$ cat config.mk
export PLATFORM = asap7
export DESIGN_NAME = disp_scanout_flat
export DESIGN_NICKNAME = d
export VERILOG_FILES = /design/src/rtl/disp_pkg.sv /design/src/rtl/arbiter_if.sv /design/src/rtl/disp_fifo.sv /design/src/rtl/disp_scanout.sv /design/src/flat_wrapper.sv
export SDC_FILE = /design/constraint.sdc
export NUM_CORES = 1
export LEC_CHECK = 0
export BUFFER_PORTS_ARGS = -buffer_cell BUFx2_ASAP7_75t_R
export CAP_MARGIN = 20
export CORE_UTILIZATION = 65
export CORNER = TC
export CTS_CLUSTER_DIAMETER = 30
export DETAILED_ROUTE_END_ITERATION = 6
export HOLD_SLACK_MARGIN = 12.0
export PLACE_DENSITY = 0.85
export RECOVER_POWER = 25
export SLEW_MARGIN = 15
export SYNTH_ARGS = -nofsm -noshare
export SYNTH_HDL_FRONTEND = slang
export SYNTH_SLANG_ARGS = --single-unit
$ cat constraint.sdc
# times in ps, capacitances in fF
create_clock -name clkSYS -period 1150 [get_ports clkSYS]
set_input_delay 0 -clock clkSYS [delete_from_list [all_inputs] [get_ports clkSYS]]
set_output_delay 0 -clock clkSYS [all_outputs]
set_load 0.5 [all_outputs]
$ cat src/rtl/disp_pkg.sv
// Shared display-path definitions: frame-buffer scan states and the raster
// address helper used by both the frame-buffer writers and the scanout reader.
package disp_pkg;

  // Scan sequencing states for frame-buffer readers/writers.
  typedef enum logic [1:0] {
    S_IDLE  = 2'd0,
    S_FETCH = 2'd1,
    S_DRAIN = 2'd2
  } scan_state_e;

  // Raster address of pixel (x, y) in a buffer starting at base, w pixels per
  // line. Callers truncate the result to their own address width, so the
  // arithmetic wraps silently at that width.
  function automatic logic [31:0] fb_addr(input logic [31:0] base,
                                          input logic [15:0] x,
                                          input logic [15:0] y,
                                          input logic [15:0] w);
    return base + ({16'b0, y} * {16'b0, w}) + {16'b0, x};
  endfunction

endpackage

$ cat src/rtl/arbiter_if.sv
// SDRAM arbiter port bundle. The client (master) drives the address/request
// side; the arbiter (slave) returns ack and in-order read data.
interface arbiter_if #(
  parameter int AN = 24,
  parameter int DN = 16
);
  logic [AN-1:0] addr;
  logic          req;
  logic          wr;
  logic [DN-1:0] data;
  logic          ack;
  logic          valid;
  logic [DN-1:0] mem;

  modport master (output addr, req, wr, data, input ack, valid, mem);
  modport slave  (input addr, req, wr, data, output ack, valid, mem);
endinterface

$ cat src/rtl/disp_fifo.sv
// Synchronous pixel FIFO with flush. FD must be a power of two; pointers carry
// one extra wrap bit so count/full/empty fall out of a simple subtraction.
module disp_fifo #(
  parameter int DN = 16,
  parameter int FD = 16
) (
  input  logic                 clk,
  input  logic                 rst,
  input  logic                 flush_i,
  input  logic                 push_i,
  input  logic [DN-1:0]        data_i,
  input  logic                 pop_i,
  output logic [DN-1:0]        data_o,
  output logic [$clog2(FD):0]  count_o,
  output logic                 empty_o,
  output logic                 full_o
);

  localparam int AW = $clog2(FD);
  localparam logic [AW:0] FULL_CNT = (AW + 1)'(FD);

  logic [DN-1:0] mem_q [FD];
  logic [AW:0]   wr_q, wr_d;
  logic [AW:0]   rd_q, rd_d;
  logic          do_push, do_pop;

  assign do_push = push_i && !full_o && !flush_i;
  assign do_pop  = pop_i && !empty_o && !flush_i;

  assign count_o = wr_q - rd_q;
  assign empty_o = (wr_q == rd_q);
  assign full_o  = (count_o == FULL_CNT);
  assign data_o  = mem_q[rd_q[AW-1:0]];

  // Storage write.
  // NOTE: the data array is deliberately left out of reset; only the pointers
  // define validity, which lets the array map onto plain RAM.
  always_ff @(posedge clk) begin
    if (do_push) mem_q[wr_q[AW-1:0]] <= data_i;
  end

  // Pointer next-state: flush empties the FIFO and overrides push/pop.
  // NOTE: every output gets a default first so no path leaves it unassigned,
  // which would otherwise infer a latch.
  always_comb begin
    wr_d = wr_q;
    rd_d = rd_q;
    if (flush_i) begin
      wr_d = '0;
      rd_d = '0;
    end else begin
      if (do_push) wr_d = wr_q + (AW + 1)'(1);
      if (do_pop)  rd_d = rd_q + (AW + 1)'(1);
    end
  end

  // Pointer registers.
  // NOTE: state registers use non-blocking assignments so every flop samples
  // pre-edge values regardless of block evaluation order.
  always_ff @(posedge clk or posedge rst) begin
    if (rst) begin
      wr_q <= '0;
      rd_q <= '0;
    end else begin
      wr_q <= wr_d;
      rd_q <= rd_d;
    end
  end

endmodule

$ cat src/rtl/disp_scanout.sv
// Frame-buffer scanout: reads the displayed buffer from SDRAM through the
// arbiter read port and streams pixels in raster order to the TFT stage.
// Optional build macro DISP_SCANOUT_UNDERRUN_EN adds a saturating counter of
// cycles where the consumer was ready but no pixel was available.
// MODEL_TECH shrinks the default frame to 16x4 for simulation.
module disp_scanout
  import disp_pkg::*;
#(
  parameter int          AN   = 24,
  parameter int          DN   = 16,
  parameter int unsigned BASE = 0,
  parameter int unsigned SWAP = 384000,
`ifdef MODEL_TECH
  parameter int          W    = 16,
  parameter int          H    = 4,
`else
  parameter int          W    = 800,
  parameter int          H    = 480,
`endif
  parameter int          FD   = 16
) (
  input  logic          clkSYS,
  input  logic          reset,
  input  logic          frame_start,
  input  logic          stat,
  output logic          busy,
  arbiter_if.master     sys,
  output logic [DN-1:0] pix_data,
  output logic          pix_valid,
  input  logic          pix_ready,
  output logic          pix_sof,
  output logic          pix_eol,
  output logic [15:0]   underrun
);

  localparam int XW = (W > 1) ? $clog2(W) : 1;
  localparam int YW = (H > 1) ? $clog2(H) : 1;
  localparam int CW = $clog2(FD) + 1;

  localparam logic [XW-1:0] X_LAST  = XW'(W - 1);
  localparam logic [YW-1:0] Y_LAST  = YW'(H - 1);
  localparam logic [CW:0]   RES_MAX = (CW + 1)'(FD);

  localparam logic [1:0] ST_IDLE  = S_IDLE;
  localparam logic [1:0] ST_FETCH = S_FETCH;
  localparam logic [1:0] ST_DRAIN = S_DRAIN;

  logic [1:0]    state_q, state_d;
  logic [AN-1:0] base_q, base_d;
  logic [XW-1:0] x_q, x_d;          // request-side column
  logic [YW-1:0] y_q, y_d;          // request-side line
  logic [XW-1:0] ox_q, ox_d;        // output-side column
  logic [YW-1:0] oy_q, oy_d;        // output-side line
  logic [CW-1:0] inflight_q, inflight_d;
  logic          stale_q, stale_d;  // remaining in-flight reads belong to an aborted frame

  logic [CW-1:0] fifo_count;
  logic          fifo_empty, fifo_full;
  logic [CW:0]   reserved;
  logic          ack_fire, ret_hit, push, pop, last_req;

  // Every acked read already owns a FIFO slot, so capping reserved at FD
  // guarantees the FIFO can never overflow.
  assign reserved = {1'b0, fifo_count} + {1'b0, inflight_q};

  // Request is withdrawn combinationally on frame_start so an abort cannot
  // be acked in the same cycle; new-frame requests wait for stale reads.
  assign sys.req  = (state_q == ST_FETCH) && !stale_q && !frame_start &&
                    (reserved < RES_MAX);
  assign sys.addr = AN'(fb_addr(32'(base_q), 16'(x_q), 16'(y_q), 16'(W)));
  assign sys.wr   = 1'b0;
  assign sys.data = '0;

  assign ack_fire = sys.req && sys.ack;
  assign ret_hit  = sys.valid && (inflight_q != '0);
  assign push     = ret_hit && !stale_q && !frame_start && !fifo_full;
  assign pop      = pix_valid && pix_ready;
  assign last_req = (x_q == X_LAST) && (y_q == Y_LAST);

  assign busy      = (state_q != ST_IDLE);
  assign pix_valid = !fifo_empty;
  assign pix_sof   = pix_valid && (ox_q == '0) && (oy_q == '0);
  assign pix_eol   = pix_valid && (ox_q == X_LAST);

  disp_fifo #(.DN(DN), .FD(FD)) u_fifo (
    .clk     (clkSYS),
    .rst     (reset),
    .flush_i (frame_start),
    .push_i  (push),
    .data_i  (sys.mem),
    .pop_i   (pop),
    .data_o  (pix_data),
    .count_o (fifo_count),
    .empty_o (fifo_empty),
    .full_o  (fifo_full)
  );

  // Scan sequencing, request/response bookkeeping and raster counters.
  always_comb begin
    state_d    = state_q;
    base_d     = base_q;
    x_d        = x_q;
    y_d        = y_q;
    ox_d       = ox_q;
    oy_d       = oy_q;
    inflight_d = inflight_q;
    stale_d    = stale_q;

    // Ack and return in the same cycle cancel out.
    case ({ack_fire, ret_hit})
      2'b10:   inflight_d = inflight_q + CW'(1);
      2'b01:   inflight_d = inflight_q - CW'(1);
      default: inflight_d = inflight_q;
    endcase

    if (frame_start) begin
      state_d = ST_FETCH;
      base_d  = AN'(BASE) + (stat ? AN'(SWAP) : '0);
      x_d     = '0;
      y_d     = '0;
      ox_d    = '0;
      oy_d    = '0;
      stale_d = (inflight_d != '0);
    end else begin
      if (stale_q && (inflight_d == '0)) stale_d = 1'b0;

      if (ack_fire) begin
        if (x_q == X_LAST) begin
          x_d = '0;
          y_d = (y_q == Y_LAST) ? '0 : y_q + YW'(1);
        end else begin
          x_d = x_q + XW'(1);
        end
        if (last_req) state_d = ST_DRAIN;
      end

      if (pop) begin
        if (ox_q == X_LAST) begin
          ox_d = '0;
          oy_d = (oy_q == Y_LAST) ? '0 : oy_q + YW'(1);
        end else begin
          ox_d = ox_q + XW'(1);
        end
      end

      if ((state_q == ST_DRAIN) && fifo_empty && (inflight_q == '0))
        state_d = ST_IDLE;
    end
  end

  // Control state registers.
  always_ff @(posedge clkSYS or posedge reset) begin
    if (reset) begin
      state_q    <= ST_IDLE;
      base_q     <= '0;
      x_q        <= '0;
      y_q        <= '0;
      ox_q       <= '0;
      oy_q       <= '0;
      inflight_q <= '0;
      stale_q    <= 1'b0;
    end else begin
      state_q    <= state_d;
      base_q     <= base_d;
      x_q        <= x_d;
      y_q        <= y_d;
      ox_q       <= ox_d;
      oy_q       <= oy_d;
      inflight_q <= inflight_d;
      stale_q    <= stale_d;
    end
  end

`ifdef DISP_SCANOUT_UNDERRUN_EN
  logic [15:0] underrun_q, underrun_d;

  // Count starved cycles during a frame; saturate, restart per frame.
  always_comb begin
    underrun_d = underrun_q;
    if (frame_start)
      underrun_d = '0;
    else if (busy && pix_ready && !pix_valid && (underrun_q != 16'hFFFF))
      underrun_d = underrun_q + 16'd1;
  end

  // Underrun counter register.
  always_ff @(posedge clkSYS or posedge reset) begin
    if (reset) underrun_q <= '0;
    else       underrun_q <= underrun_d;
  end

  assign underrun = underrun_q;
`else
  assign underrun = '0;
`endif

endmodule

$ cat src/flat_wrapper.sv
// flat-port wrapper written by rule: the top's interface ports become plain ports
module disp_scanout_flat import disp_pkg::*;
#(
  parameter int          AN   = 24,
  parameter int          DN   = 16,
  parameter int unsigned BASE = 0,
  parameter int unsigned SWAP = 384000,

  parameter int          W    = 800,
  parameter int          H    = 480,

  parameter int          FD   = 16
)
  (clkSYS, reset, frame_start, stat, busy, pix_data, pix_valid, pix_ready, pix_sof, pix_eol, underrun, sys_addr, sys_req, sys_wr, sys_data, sys_ack, sys_valid, sys_mem);
  arbiter_if #(.AN(AN), .DN(DN)) sys_i ();
  input  logic clkSYS;
  input  logic reset;
  input  logic frame_start;
  input  logic stat;
  output logic busy;
  output logic [DN-1:0] pix_data;
  output logic pix_valid;
  input  logic pix_ready;
  output logic pix_sof;
  output logic pix_eol;
  output logic [15:0] underrun;
  output wire logic [$bits(sys_i.addr)-1:0] sys_addr;
  output wire logic [$bits(sys_i.req)-1:0] sys_req;
  output wire logic [$bits(sys_i.wr)-1:0] sys_wr;
  output wire logic [$bits(sys_i.data)-1:0] sys_data;
  input wire logic [$bits(sys_i.ack)-1:0] sys_ack;
  input wire logic [$bits(sys_i.valid)-1:0] sys_valid;
  input wire logic [$bits(sys_i.mem)-1:0] sys_mem;
  assign sys_addr = sys_i.addr;
  assign sys_req = sys_i.req;
  assign sys_wr = sys_i.wr;
  assign sys_data = sys_i.data;
  assign sys_i.ack = sys_ack;
  assign sys_i.valid = sys_valid;
  assign sys_i.mem = sys_mem;
  disp_scanout #(.AN(AN), .DN(DN), .BASE(BASE), .SWAP(SWAP), .W(W), .H(H), .FD(FD)) u_core (.clkSYS(clkSYS), .reset(reset), .frame_start(frame_start), .stat(stat), .busy(busy), .sys(sys_i), .pix_data(pix_data), .pix_valid(pix_valid), .pix_ready(pix_ready), .pix_sof(pix_sof), .pix_eol(pix_eol), .underrun(underrun));
endmodule
Word level (Yosys, flattened, before mapping)
Memories as Yosys holds them, arrays and structs flattened.
Cells that the tools add are included.
{"block": "totals", "reg_bits": 80, "ram_bits": 256, "in_bits": 23, "output_inout_bits": 78, "word_cells": 106, "memories": 1}
{"block": "classes", "n_addsub": 12, "n_mul": 1, "n_lt_le_gt_ge": 1, "n_eq_ne": 10, "mux": 28, "reduce_logical": 43}
{"name": "u_core.u_fifo.mem_q", "words": 16, "word_bits": 16, "rd": 1, "rd_ports_with_merged_regs": 0, "write_ports": 1, "line": "disp_fifo.sv:22", "source": "logic [DN-1:0] mem_q [FD];"}
{"op": "$mux W9", "n": 8}
{"op": "$mux W10", "n": 6}
{"op": "$add A24 B10 Y24", "n": 1}
{"op": "$add A24 B19 Y24", "n": 1}
{"op": "$add A10 B1 Y10 const B", "n": 2}
{"op": "$eq A10 B10 Y1 const B", "n": 2}
{"op": "$logic_and A1 B1 Y1", "n": 20}
{"op": "$mux W5", "n": 4}
{"op": "$mux W19", "n": 1}
{"op": "$add A9 B1 Y9 const B", "n": 2}
{"op": "$eq A9 B9 Y1 const B", "n": 2}
{"op": "$reduce_bool A2 Y1", "n": 8}
{"op": "$add A5 B1 Y5 const B", "n": 3}
{"op": "$mul A9 B5 Y14 const B", "n": 1}
{"op": "$logic_not A10 Y1", "n": 1}
{"op": "$logic_not A5 Y1", "n": 2}
{"op": "$pmux W5 S2", "n": 1}
{"op": "$reduce_bool A5 Y1", "n": 2}
{"op": "$logic_not A9 Y1", "n": 1}
{"op": "$mux W2", "n": 4}
{"op": "$add A5 B5 Y6", "n": 1}
{"op": "$lt A6 B5 Y1 const B", "n": 1}
{"op": "$reduce_and A2 Y1", "n": 3}
{"op": "$reduce_bool A3 Y1", "n": 2}
{"op": "other kinds (8)", "n": 16}

Logic depth before layout (Yosys ltp)
Gate-level depths: netlist of run 1.
{"block": "depth", "ltp_word": 11, "mapped_depth": 20, "depth_no_buf": 19}

By module
From an unflattened synthesis of run 1, not the netlist that was laid out.
{"block": "hier_totals", "cells_unflattened": 2102, "hier_area_um2": 262.979}
{"mod": "disp_fifo", "instances": 1, "cells_per_inst": 1581, "area_each_um2": 197.996, "seq_area_each_um2": 78.440}
{"mod": "disp_scanout", "instances": 1, "cells_per_inst": 521, "area_each_um2": 64.983, "seq_area_each_um2": 17.817}

Worst setup path after synthesis of run 1
OpenSTA, ideal clock, no wires.
{"block": "synth_path", "path_type": "flip-flop to flip-flop", "startpoint": "register u_core.u_fifo.rd_q[0]", "endpoint": "register u_core.stale_q", "setup_ps": 19.0, "arrival_ps": 624.6, "path_slack_ps": 506.4, "stages_incl_launch_ff": 20, "cell_sequence": "DFFASRHQNx1 BUFx3 INVx1 BUFx2 AND2x2 FAx1 INVx1 FAx1 AO22x1 OA22x2 AOI211x1 AO21x1 INVx1 FAx1 OR4x1 INVx1 AND4x1 AO32x1 OR4x1 OA31x2"}
{"block": "synth_between", "elab_chain_len": 10, "word_cells_on_any_way": 13}
{"item": "start, declared", "line": "disp_fifo.sv:24", "source": "logic [AW:0] rd_q, rd_d;"}
{"item": "start signal, assigned", "line": "disp_fifo.sv:66", "source": "rd_q <= rd_d;"}
{"item": "$sub A5 B5 Y5 *", "line": "disp_fifo.sv:30", "source": "assign count_o = wr_q - rd_q;"}
{"item": "$add A5 B5 Y6 *", "line": "disp_scanout.sv:64", "source": "assign reserved = {1'b0, fifo_count} + {1'b0, inflight_q};"}
{"item": "$lt A6 B5 Y1 *", "line": "disp_scanout.sv:69", "source": "(reserved < RES_MAX);"}
{"item": "$logic_and A1 B1 Y1 *", "line": "disp_scanout.sv:68", "source": "assign sys.req = (state_q == ST_FETCH) && !stale_q && !frame_start &&"}
{"item": "$logic_and A1 B1 Y1 *", "line": "disp_scanout.sv:74", "source": "assign ack_fire = sys.req && sys.ack;"}
{"item": "$eq A2 B1 Y1 or $eq A2 B2 Y1 (tied branches)", "line": "disp_scanout.sv:110", "source": "case ({ack_fire, ret_hit})"}
{"item": "$pmux W5 S2 *", "line": "disp_scanout.sv:110"}
{"item": "$logic_not A5 Y1", "line": "disp_scanout.sv:125", "source": "if (stale_q && (inflight_d == '0)) stale_d = 1'b0;"}
{"item": "$logic_and A1 B1 Y1", "line": "disp_scanout.sv:125"}
{"item": "$reduce_bool A2 Y1 (no line)"}
{"item": "end signal, assigned", "line": "disp_scanout.sv:170", "source": "stale_q <= stale_d;"}
{"item": "end, declared", "line": "disp_scanout.sv:55", "source": "logic stale_q, stale_d;"}
Mark *: on every way between the ends. The rest lies on a longest branch, timed or not.
A chain may end at the register's enable or synchronous reset.

Worst setup path in the final report of run 1
{"block": "layout_path", "startpoint": "register u_core.u_fifo.rd_q[1]", "endpoint": "register u_core.stale_q"}
Same word-level chain as after synthesis.

==> results of run 1 <==
[registers in the layout, summed over array words and instances, names as in the netlist]
register and count:
u_core.base_q 1, u_core.inflight_q 5, u_core.ox_q 10, u_core.oy_q 9, u_core.stale_q 1, u_core.state_q 2, u_core.u_fifo.mem_q 256, u_core.u_fifo.rd_q 5
u_core.u_fifo.wr_q 5, u_core.x_q 10, u_core.y_q 9
[path summary, 6_finish.rpt]
kind / from / end / slack [ps] / depth (start not counted)
worst max-delay path: u_core.u_fifo.rd_q[1]$_DFFE_PP0P_ / u_core.stale_q$_DFFE_PP0P_ / 271 / 18
worst min-delay path: stat / u_core.base_q[16]$_DFFE_PP0P_ / 16 / 7
worst max register to register: u_core.u_fifo.rd_q[1]$_DFFE_PP0P_ / u_core.stale_q$_DFFE_PP0P_ / 271 / 18
worst min register to register: u_core.ox_q[9]$_DFFE_PP0P_ / u_core.ox_q[9]$_DFFE_PP0P_ / 64 / 1
max in group asynchronous: reset / u_core.y_q[8]$_DFFE_PP0P_ / 1079 / 5
min in group asynchronous: reset / u_core.inflight_q[3]$_DFF_PP0_ / 17 / 5
[synthesized netlist by cell type, drive strengths merged]
library cell	count
OR5	5
AND2	37
AO221	2
AND3	36
XOR2	18
INV	193
OR4	13
TIELO	1
FA	17
OA211	119
AOI21	7
DFFHQN	256
TIEHI	1
AND5	4
OA21	280
XNOR2	36
NAND2	327
AOI211	2
OR3	77
NOR3	1
AND4	8
AOI221	1
NOR2	49
MAJ	5
BUF	184
AO21	149
OAI22	2
AO32	4
OA31	3
DFFASRHQN	57
NAND3	1
OAI21	16
OA22	1
AO22	1
OR2	10
[area by class of cell]
type | instances | area, µm² | area share
Clock buffer | 61 | 8.59 | 0.0329
Clock inverter | 3 | 0.190 | 0.000727
Inverter | 193 | 8.54 | 0.0328
Multi-Input combinational cell | 1231 | 125 | 0.479
Sequential cell | 313 | 96.3 | 0.369
Tap cell | 142 | 4.14 | 0.0159
Tie cell | 94 | 4.11 | 0.0158
Timing Repair Buffer | 180 | 14.0 | 0.0538
[metrics by stage]
stage               instance area, µm²  cells  hold WS [ps]
finish                             261   2217          15.5
CTS                                260   2215          12.0
global placement                   244   2046          28.8
detailed placement                 244   2046          28.4
global route                       261   2217          13.2
floorplan                          249   2015          8.20
[where the power goes]
group | internal [mW] | total, mW | switching [mW] | leakage, nW
combinational | 0.152 | 0.281 | 0.129 | 181
clock | 0.136 | 0.248 | 0.112 | 11.3
sequential | 0.326 | 0.343 | 0.0163 | 63.3
[repair_timing]
item,4_1_cts,5_1_grt
endpoints found under the hold margin,354,0
hold buffers,105,0
endpoints found under the setup margin,0,0
[critical path: cells and delay by family, from the launching register on]
family                   cells  cell delay (ps)
buffers and inverters        6              295
AO/OA/AOI/OAI                6              214
adder cells (fa/ha/maj)      3              204
AND/OR/NAND/NOR              3               90
flip-flops                   1               54
[cell families after synthesis]
group,after synthesis
AOI/OAI and AO/OA,587
and+or+nand+nor,568
buffers and inverters,377
DFF,313
xor gates and xnor gates,54
adders and majority gates,22
other,2
[per-layer routing]
layer,up-vias,part of all wire
M7,-,0
M1,6449,-
M5,2,0.023
M4,112,0.10
M3,1004,0.52
M6,0,0
M2,9088,0.35
==> reports/qor.txt, run 1 <==
Initial DRT Pass Iterations - 5
setup ws final - 271 ps
worst slew pin tran - 507 ps
Adder-Cell Fraction of Synth Area - 0.0169
Power Total - 0.872 mW
pwr dens - 3340 nW/µm²
crit end category - flop
number of global-route vias before repair - 15300
Period minus WS final - 879 ps
fin. max-slew vios - 117
fill count - 1855
commonest non-fill, non-tap cell in the layout - NAND2x1
Final Setup Violations - 0
DRT iter0 DRCs - 385
TNS Setup - 0 ps
Setup WS pre-CTS - 355 ps
required time of the critical path - 1239 ps
Compound-Gate Fraction of Synth Area - 0.248
GPL Wtd Cong - 0.568
clock tree buffer depth - 3
total congestion overflow - 0
Max VDD drop - 0.00123 V
crit path cell chain - BUFx2, INVx1, FAx1, INVx1, FAx1, AO22x1, OA22x2, AOI211x1, AO21x1, INVx1, FAx1, OR4x1, INVx1, AND4x1, BUFx2, AO32x1, OR4x1, OA31x2
min-delay worst type - in2reg
commonest non-fill, non-tap cells in the layout - NAND2x1, OA21x2, DFFHQNx1, INVx1, BUFx2
post-CTS sizing - 0
share of cells above drive strength 1 - 0.369
wire length per cell - 2.06 µm
Yosys cell types - 48
CP peak stage delay - 161 ps
#FFs+latches synth - 313
RSZ-0062 raised after global routing - no
H-Tree Level Count - 2
Worst setup SP type - flop
# rows - 71
Gate Count Post-Synth - 1923
GRT busiest layer - M2
port bufs - 63
XOR/XNOR Fraction of Synth Area - 0.0358
M4 global-route usage - 0.0207
Die Ht - 21.4 µm
antenna-violating nets left - 0
M2 wire length - 1.61 mm
CTS Root Cell - BUFx4
Worst Path Max Fanout - 116
skew final - 7.43 ps
M4 wire length - 478 µm
fin util - 0.704
status - complete, but fails checks
area share of the largest cell type after synthesis - 0.305
DR WL M3 - 2.37 mm
Synth Warn # - 1
M2 capacity usage during global routing - 0.277
Sink Count - 313
largest net degree at the start of global routing - 132
failing checks - slew limit
Simple-Gate Fraction of Synth Area - 0.211
grt M3 use - 0.262
nets - 2090
via count - 16700
Core ar. - 371 µm²
Routed WL - 4.57 mm
P&R area growth vs syn - 6.55%
postcts setup bufs - 0
Yosys top cell by area - DFFHQNx1
Worst path most repeated cell - INVx1
Total Die Area - 458 µm²
FMAX - 1140 MHz
crit path DAT - 968 ps
IO Pins - 101
hpwl dp - 2.85 mm
All-Layer GR Usage - 0.120
DRC viols - 0
worst setup path class - reg2reg
ANT cells - 0
register area share after synthesis - 0.393
Synth area leaders - DFFHQNx1, OA21x2, NAND2x1
Die W - 21.4 µm
TritonCTS buffer count - 37
Post-Synthesis Cell Area - 245 µm²
slowest CP cell - BUFx2
Rel. slew slack - -0.584
Max Cap Violations - 0
first-pass GRT wire length - 7.37 mm
Final Hold Viols - 0
Reg clk slew, reported paths - 16 ps
Initial Utilization - 0.660
CTS tree - done
Via density - 7.51
P_leak - 255 nW
Synth Area per Inst - 0.127 µm²
fin crit share - 0.764
Worst-Skew Late Latency - 96 ps
largest family of logic cells by synthesized area - compound AO/OA/AOI/OAI gates
Power figures use the tool's default switching activity.
==> run 2, diff against run 1 <==
--- a/config.mk
+++ b/config.mk
@@ -5,14 +5,15 @@
 export SDC_FILE = /design/constraint.sdc
 export NUM_CORES = 1
 export LEC_CHECK = 0
+export ABC_AREA = 1
 export BUFFER_PORTS_ARGS = -buffer_cell BUFx2_ASAP7_75t_R
 export CAP_MARGIN = 20
-export CORE_UTILIZATION = 65
+export CORE_UTILIZATION = 61
 export CORNER = TC
 export CTS_CLUSTER_DIAMETER = 30
 export DETAILED_ROUTE_END_ITERATION = 6
 export HOLD_SLACK_MARGIN = 12.0
-export PLACE_DENSITY = 0.85
+export PLACE_DENSITY = 0.81
 export RECOVER_POWER = 25
 export SLEW_MARGIN = 15
 export SYNTH_ARGS = -nofsm -noshare
==> constraint.sdc (replaced) <==
# times in ps, capacitances in fF
create_clock -name clkSYS -period 820 [get_ports clkSYS]
set_input_delay 0 -clock clkSYS [delete_from_list [all_inputs] [get_ports clkSYS]]
set_output_delay 0 -clock clkSYS [all_outputs]
set_load 0.5 [all_outputs]
==> reports/qor.txt, run 2 <==
status - complete, no violations (was complete, but fails checks)
P&R area growth vs syn - 9.00% (was 6.55%)
Die Ht - 21.5 µm (was 21.4 µm)
Via density - 7.58 (was 7.51)
P_leak - 227 nW (was 255 nW)
Yosys cell types - 43 (was 48)
register area share after synthesis - 0.415 (was 0.393)
Initial DRT Pass Iterations - 4 (was 5)
Setup WS pre-CTS - 176 ps (was 355 ps)
area of the multi-input gates - 117 µm² (was 125 µm²)
fin crit share - 0.917
DR WL M3 - 2.39 mm (was 2.37 mm)
total congestion overflow - 0 (unchanged)
skew final - 7.28 ps (was 7.43 ps)
Most used DFF post-synth - DFFHQNx1 (unchanged)
Initial Utilization - 0.622 (was 0.660)
post-CTS sizing - 0 (unchanged)
# rows - 71 (unchanged)
GPL Wtd Cong - 0.568 (about the same)
M4 wire length - 587 µm (was 478 µm)
pwr dens - 4810 nW/µm² (was 3340 nW/µm²)
TNS Setup - 0 ps (unchanged)
Final Hold Slack - 18.1 ps (was 15.5 ps)
FMAX - 1330 MHz
crit path cell chain - NOR2x1, XOR2x2, OA21x2, XOR2x2, AND2x2, FAx1, INVx1, FAx1, INVx1, FAx1, INVx1, FAx1, INVx1, FAx1, INVx1, OR3x1, AOI21x1, FAx1, INVx1, NOR2x1, XOR2x2, BUFx2 (was BUFx2, INVx1, FAx1, INVx1, FAx1, AO22x1, OA22x2, AOI211x1, AO21x1, INVx1, FAx1, OR4x1, INVx1, AND4x1, BUFx2, AO32x1, OR4x1, OA31x2)
Total Die Area - 462 µm² (was 458 µm²)
first-pass GRT wire length - 7.42 mm (was 7.37 mm)
placed insts - 1944 (was 2046)
Final Setup Violations - 0 (unchanged)
CTS tree - done (unchanged)
commonest non-fill, non-tap cell in the layout - AO21x1 (was NAND2x1)
H-Tree Level Count - 2 (unchanged)
Reg2Reg Setup Slack - 165 ps (was 271 ps)
Critical Path Stages - 22 (was 18)
number of global-route vias before repair - 14600 (was 15300)
wire length per cell - 2.20 µm (was 2.06 µm)
ys async rst share - 0.182 (unchanged)
Synth top cells by count - AO21x1, NOR2x1, DFFHQNx1 (was NAND2x1, OA21x2, DFFHQNx1)
Final Non-Filler Cells - 2149 (was 2217)
XOR/XNOR Fraction of Synth Area - 0.0257 (was 0.0358)
Die W - 21.5 µm (was 21.4 µm)
FF-to-FF End - u_core.u_fifo.mem_q[2][11]$_DFFE_PP_ (was u_core.stale_q$_DFFE_PP0P_)
critical path's top delay family - adder cells (was buffers and inverters)
TritonCTS buffer count - 39 (was 37)
Worst Path Max Fanout - 7 (was 116)
WP buf/inv - 7 (was 6)
setup ws final - 67.8 ps (was 271 ps)
hpwl dp - 2.82 mm (was 2.85 mm)
slowest CP cell - DFFASRHQNx1 (was BUFx2)
crit end category - output pin (was flop)
Final Hold Viols - 0 (unchanged)
fill count - 1786 (was 1855)
M2 wire length - 1.66 mm (was 1.61 mm)
Max VDD drop - 0.00172 V (was 0.00123 V)
R2R depth - 12 (was 18)
clock tree buffer depth - 3 (unchanged)
postcts setup bufs - 0 (unchanged)
commonest non-fill, non-tap cells in the layout - AO21x1, NOR2x1, DFFHQNx1, BUFx2, AOI21x1 (was NAND2x1, OA21x2, DFFHQNx1, INVx1, BUFx2)
Rel. slew slack - 0.299 (was -0.584)
worst setup path class - reg2out (was reg2reg)
Power Total - 1.22 mW (was 0.872 mW)
min-delay worst type - in2reg (unchanged)
Routed WL - 4.73 mm (was 4.57 mm)
worst setup path end - sys_addr[18] (was u_core.stale_q$_DFFE_PP0P_)
All-Layer GR Usage - 0.122 (was 0.120)
DRT iter0 DRCs - 354 (was 385)
critical path launch point - u_core.y_q[0]$_DFFE_PP0P_ (was u_core.u_fifo.rd_q[1]$_DFFE_PP0P_)
most numerous cell in the Yosys netlist - AO21x1 (was NAND2x1)
share of cells above drive strength 1 - 0.189 (was 0.369)
Gate Count Post-Synth - 1798 (was 1923)
Core ar. - 373 µm² (was 371 µm²)
largest net degree at the start of global routing - 69 (was 132)
fin. max-slew vios - 0 (was 117)
Adder-Cell Fraction of Synth Area - 0.0150 (was 0.0169)
crit path DAT - 752 ps (was 968 ps)
Yosys top cell by area - DFFHQNx1 (unchanged)
via count - 16300 (was 16700)
CTS Root Cell - BUFx4 (unchanged)
Post-Synthesis Cell Area - 232 µm² (was 245 µm²)
Synth Area per Inst - 0.129 µm² (was 0.127 µm²)
Largest register FFs - 256 (unchanged)
Synth Warn # - 1 (unchanged)
Period minus WS final - 752 ps
port bufs - 63 (unchanged)
Worst setup SP type - flop (unchanged)
DRC viols - 0 (unchanged)
ANT cells - 0 (unchanged)
Sink Count - 313 (unchanged)
worst slew pin tran - 224 ps (was 507 ps)
CP peak stage delay - 87 ps (was 161 ps)
#FFs+latches synth - 313 (unchanged)
Compound-Gate Fraction of Synth Area - 0.258 (was 0.248)
RSZ-0062 raised after global routing - no (unchanged)
required time of the critical path - 820 ps (was 1239 ps)
Max Cap Violations - 0 (unchanged)
largest family of logic cells by synthesized area - compound AO/OA/AOI/OAI gates (unchanged)
reg-to-reg startpoint - u_core.u_fifo.rd_q[2]$_DFFE_PP0P_ (was u_core.u_fifo.rd_q[1]$_DFFE_PP0P_)
Simple-Gate Fraction of Synth Area - 0.207 (was 0.211)
Synth area leaders - DFFHQNx1, AO21x1, NOR2x1 (was DFFHQNx1, OA21x2, NAND2x1)
area share of the largest cell type after synthesis - 0.322 (was 0.305)
flip-flop and latch area - 96.3 µm² (unchanged)
antenna-violating nets left - 0 (unchanged)
IO Pins - 101 (unchanged)
Reg clk slew, reported paths - 15 ps (was 16 ps)
Worst-Skew Late Latency - 101 ps (was 96 ps)
nets - 2018 (was 2090)
run 2: cell types whose count changed in the layout (fill, tap and decap cells not counted), sizes merged, moves of 19 or more:
cell,before,now
OA21,280,22
AND3,36,74
OA211,119,4
AOI21,7,97
OR3,77,56
BUF,241,286
INV,196,100
NOR2,49,305
NAND2,327,51
AND2,37,18
XNOR2,36,6
AO21,149,461
run 2: kinds of logic after synthesis:
group           Yosys count
flops                   313
compound gates          627
buf+inv                 270
other cells               2
fa+ha+maj                17
simple gates            532
xor+xnor                 37
run 2: worst min path at each step:
stage | from | to | cells past startpoint | slack (ps)
final | sys_mem[1] | u_core.u_fifo.mem_q[13][1]$_DFFE_PP_ | 6 | 18
after global placement | stat | u_core.base_q[16]$_DFFE_PP0P_ | 2 | 25
after CTS | sys_mem[4] | u_core.u_fifo.mem_q[4][4]$_DFFE_PP_ | 6 | 12
after floorplan | stat | u_core.base_q[16]$_DFFE_PP0P_ | 1 | 7
after global routing | sys_mem[1] | u_core.u_fifo.mem_q[13][1]$_DFFE_PP_ | 6 | 13
after detailed placement | stat | u_core.base_q[16]$_DFFE_PP0P_ | 2 | 25
run 2: tightest hold or removal path: cells and delay by family:
kind,cells,cell delay (ps)
buffers and inverters,5,105
AO/OA/AOI/OAI,1,29
run 2: routing by layer:
metal / part of all wire / GRT usage
M7: 0 / 0
M6: 0 / 0
M5: 0.019 / 0.0198
M4: 0.12 / 0.0319
M3: 0.50 / 0.256
M2: 0.35 / 0.286
run 2: timing repair:
item	4_1_cts	5_1_grt
hold buffers	128	5
endpoints found under the hold margin	360	46
setup endpoints to repair	0	0
run 2: power by group:
group	switching [mW]	internal (mW)	total, mW	leakage, nW
clock	0.167	0.217	0.383	13.0
combinational	0.186	0.164	0.351	151
sequential	0.0202	0.461	0.482	62.8
run 2: cell type report:
type                       instances  share of cell area
tap                              142              0.0164
sequential                       313               0.381
tie                               94              0.0163
multi-input combinational       1213               0.463
inverter                          95              0.0170
clock inverter                     6             0.00260
timing repair buffer             222              0.0659
clock buffer                      64              0.0376
run 2: metrics by stage:
step | utilization | cell area (µm²)
floorplan | - | 236
global placement | 0.625 | 233
detailed placement | 0.625 | 233
CTS | 0.677 | 252
global route | 0.678 | 253
finish | 0.678 | 253
==> run 3, diff against run 2 <==
--- a/config.mk
+++ b/config.mk
@@ -8,6 +8,7 @@
 export ABC_AREA = 1
 export BUFFER_PORTS_ARGS = -buffer_cell BUFx2_ASAP7_75t_R
 export CAP_MARGIN = 20
+export CORE_ASPECT_RATIO = 0.8
 export CORE_UTILIZATION = 61
 export CORNER = TC
 export CTS_CLUSTER_DIAMETER = 30
==> reports/qor.txt, run 3 (synthesis results as in run 2) <==
min-delay worst type - in2reg (unchanged)
hpwl dp - 2.84 mm (was 2.82 mm)
M2 wire length - 1.77 mm (was 1.66 mm)
Total Die Area - 463 µm² (was 462 µm²)
Initial DRT Pass Iterations - 4 (unchanged)
CTS Root Cell - BUFx8 (was BUFx4)
Sink Count - 313 (unchanged)
Core ar. - 376 µm² (was 373 µm²)
crit end category - output pin (unchanged)
Via density - 7.78 (was 7.58)
commonest non-fill, non-tap cell in the layout - AO21x1 (unchanged)
Die W - 23.8 µm (was 21.5 µm)
DR WL M3 - 2.20 mm (was 2.39 mm)
crit path cell chain - BUFx2, BUFx24, INVx1, BUFx2, BUFx2, AO21x1, AO21x1, AND3x1, NOR2x1, AO32x1, BUFx2 (was NOR2x1, XOR2x2, OA21x2, XOR2x2, AND2x2, FAx1, INVx1, FAx1, INVx1, FAx1, INVx1, FAx1, INVx1, FAx1, INVx1, OR3x1, AOI21x1, FAx1, INVx1, NOR2x1, XOR2x2, BUFx2)
Worst path most repeated cell - BUFx2
DRC viols - 0 (unchanged)
P&R area growth vs syn - 7.19% (was 9.00%)
Final Setup Violations - 0 (unchanged)
first-pass GRT wire length - 7.26 mm (was 7.42 mm)
M4 wire length - 558 µm (was 587 µm)
antenna-violating nets left - 0 (unchanged)
share of cells above drive strength 1 - 0.163 (was 0.189)
Final Hold Viols - 0 (unchanged)
wire length per cell - 2.23 µm (was 2.20 µm)
IO Pins - 101 (unchanged)
Die Ht - 19.4 µm (was 21.5 µm)
clock tree buffer depth - 3 (unchanged)
CTS tree - done (unchanged)
All-Layer GR Usage - 0.118 (was 0.122)
postcts setup bufs - 0 (unchanged)
TNS Setup - 0 ps (unchanged)
Largest register FFs - 256 (unchanged)
nets - 1970 (was 2018)
required time of the critical path - 820 ps (about the same)
FMAX - 1320 MHz (was 1330 MHz)
Initial Utilization - 0.617 (was 0.622)
worst slew pin tran - 231 ps (was 224 ps)
Rel. slew slack - 0.279 (was 0.299)
number of global-route vias before repair - 14300 (was 14600)
Reg clk slew, reported paths - 18 ps (was 15 ps)
fin util - 0.661 (was 0.678)
Max VDD drop - 0.00251 V (was 0.00172 V)
worst setup path class - reg2out (unchanged)
Worst setup SP type - flop (unchanged)
ANT cells - 0 (unchanged)
fin crit share - 0.924 (was 0.917)
largest net degree at the start of global routing - 134 (was 69)
Worst-Skew Late Latency - 87 ps (was 101 ps)
pwr dens - 4720 nW/µm² (was 4810 nW/µm²)
WP buf/inv - 6 (was 7)
GPL Wtd Cong - 0.557 (was 0.568)
critical path's top delay family - buffers and inverters (was adder cells)
TritonCTS buffer count - 18 (was 39)
total congestion overflow - 0 (unchanged)
Routed WL - 4.62 mm (was 4.73 mm)
status - complete, no violations (unchanged)
crit path DAT - 758 ps (was 752 ps)
P_leak - 225 nW (was 227 nW)
port bufs - 63 (unchanged)
Max Cap Violations - 0 (unchanged)
# rows - 64 (was 71)
RSZ-0062 raised after global routing - no (unchanged)
H-Tree Level Count - 1 (was 2)
CP peak stage delay - 121 ps (was 87 ps)
commonest non-fill, non-tap cells in the layout - AO21x1, NOR2x1, DFFHQNx1, BUFx2, AOI21x1 (unchanged)
fin. max-slew vios - 0 (unchanged)
skew final - 8.91 ps (was 7.28 ps)
slowest CP cell - BUFx2 (was DFFASRHQNx1)
Worst Path Max Fanout - 67 (was 7)
DRT iter0 DRCs - 381 (was 354)
via count - 16100 (was 16300)
Period minus WS final - 758 ps (was 752 ps)
[run 3: cell types whose count changed in the layout (fill, tap and decap cells not counted), sizes merged]
cell,delta
INV,-2
BUF,-64
[run 3: metrics by stage]
step	power (mW)	hold slack, ps	setup slack, ps	std cells	cell area, µm²
after floorplan	0.777	7.15	187	1890	236
after global placement	0.827	23.7	184	1928	232
after detailed placement	0.829	24.3	173	1928	232
after CTS	1.17	12.1	77.9	2058	247
after global routing	1.20	12.4	29.5	2069	249
final	1.17	12.3	62.3	2069	249
[run 3: cell type report]
type	count	area, µm²
Tap cell	128	3.73
Timing Repair Buffer	195	15.5
Multi-Input combinational cell	1213	117
Inverter	95	4.26
Clock buffer	27	6.95
Tie cell	94	4.11
Fill cell	1832	128
Sequential cell	313	96.3
Clock inverter	4	0.627
[run 3: final timing paths]
kind	cells after the start	end	from	slack, ps
setup / recovery	11	pix_data[12]	u_core.u_fifo.rd_q[0]$_DFFE_PP0P_	62
hold / removal	5	u_core.u_fifo.mem_q[2][10]$_DFFE_PP_	sys_mem[10]	12
setup reg to reg	15	u_core.u_fifo.mem_q[7][5]$_DFFE_PP_	u_core.u_fifo.wr_q[0]$_DFFE_PP0P_	155
hold reg to reg	1	u_core.x_q[4]$_DFFE_PP0P_	u_core.x_q[4]$_DFFE_PP0P_	65
max in group asynchronous	9	u_core.ox_q[9]$_DFFE_PP0P_	reset	687
min in group asynchronous	8	u_core.inflight_q[0]$_DFF_PP0_	reset	28
[run 3: layer usage]
metal  share of wire  global-route usage  up-vias
M7                 0                   0        -
M3              0.48               0.231     1132
M5             0.020              0.0154        0
M1                 -                   -     6127
M4              0.12              0.0214      123
M6                 0                   0        0
M2              0.38               0.306     8718
[run 3: where the power goes]
part / switching [mW] / internal [mW]
combinational: 0.188 / 0.167
sequential: 0.0197 / 0.460
clock: 0.158 / 0.179
total: 0.366 / 0.807
[run 3: worst min-delay path: cells and delay by family]
family,cells,cell delay [ps]
buffers and inverters,4,84
AO/OA/AOI/OAI,1,28
[run 3: what timing repair did]
item,in CTS,in global routing
hold buffers,99,5
resized for setup,0,0
endpoints found under the hold margin,355,17
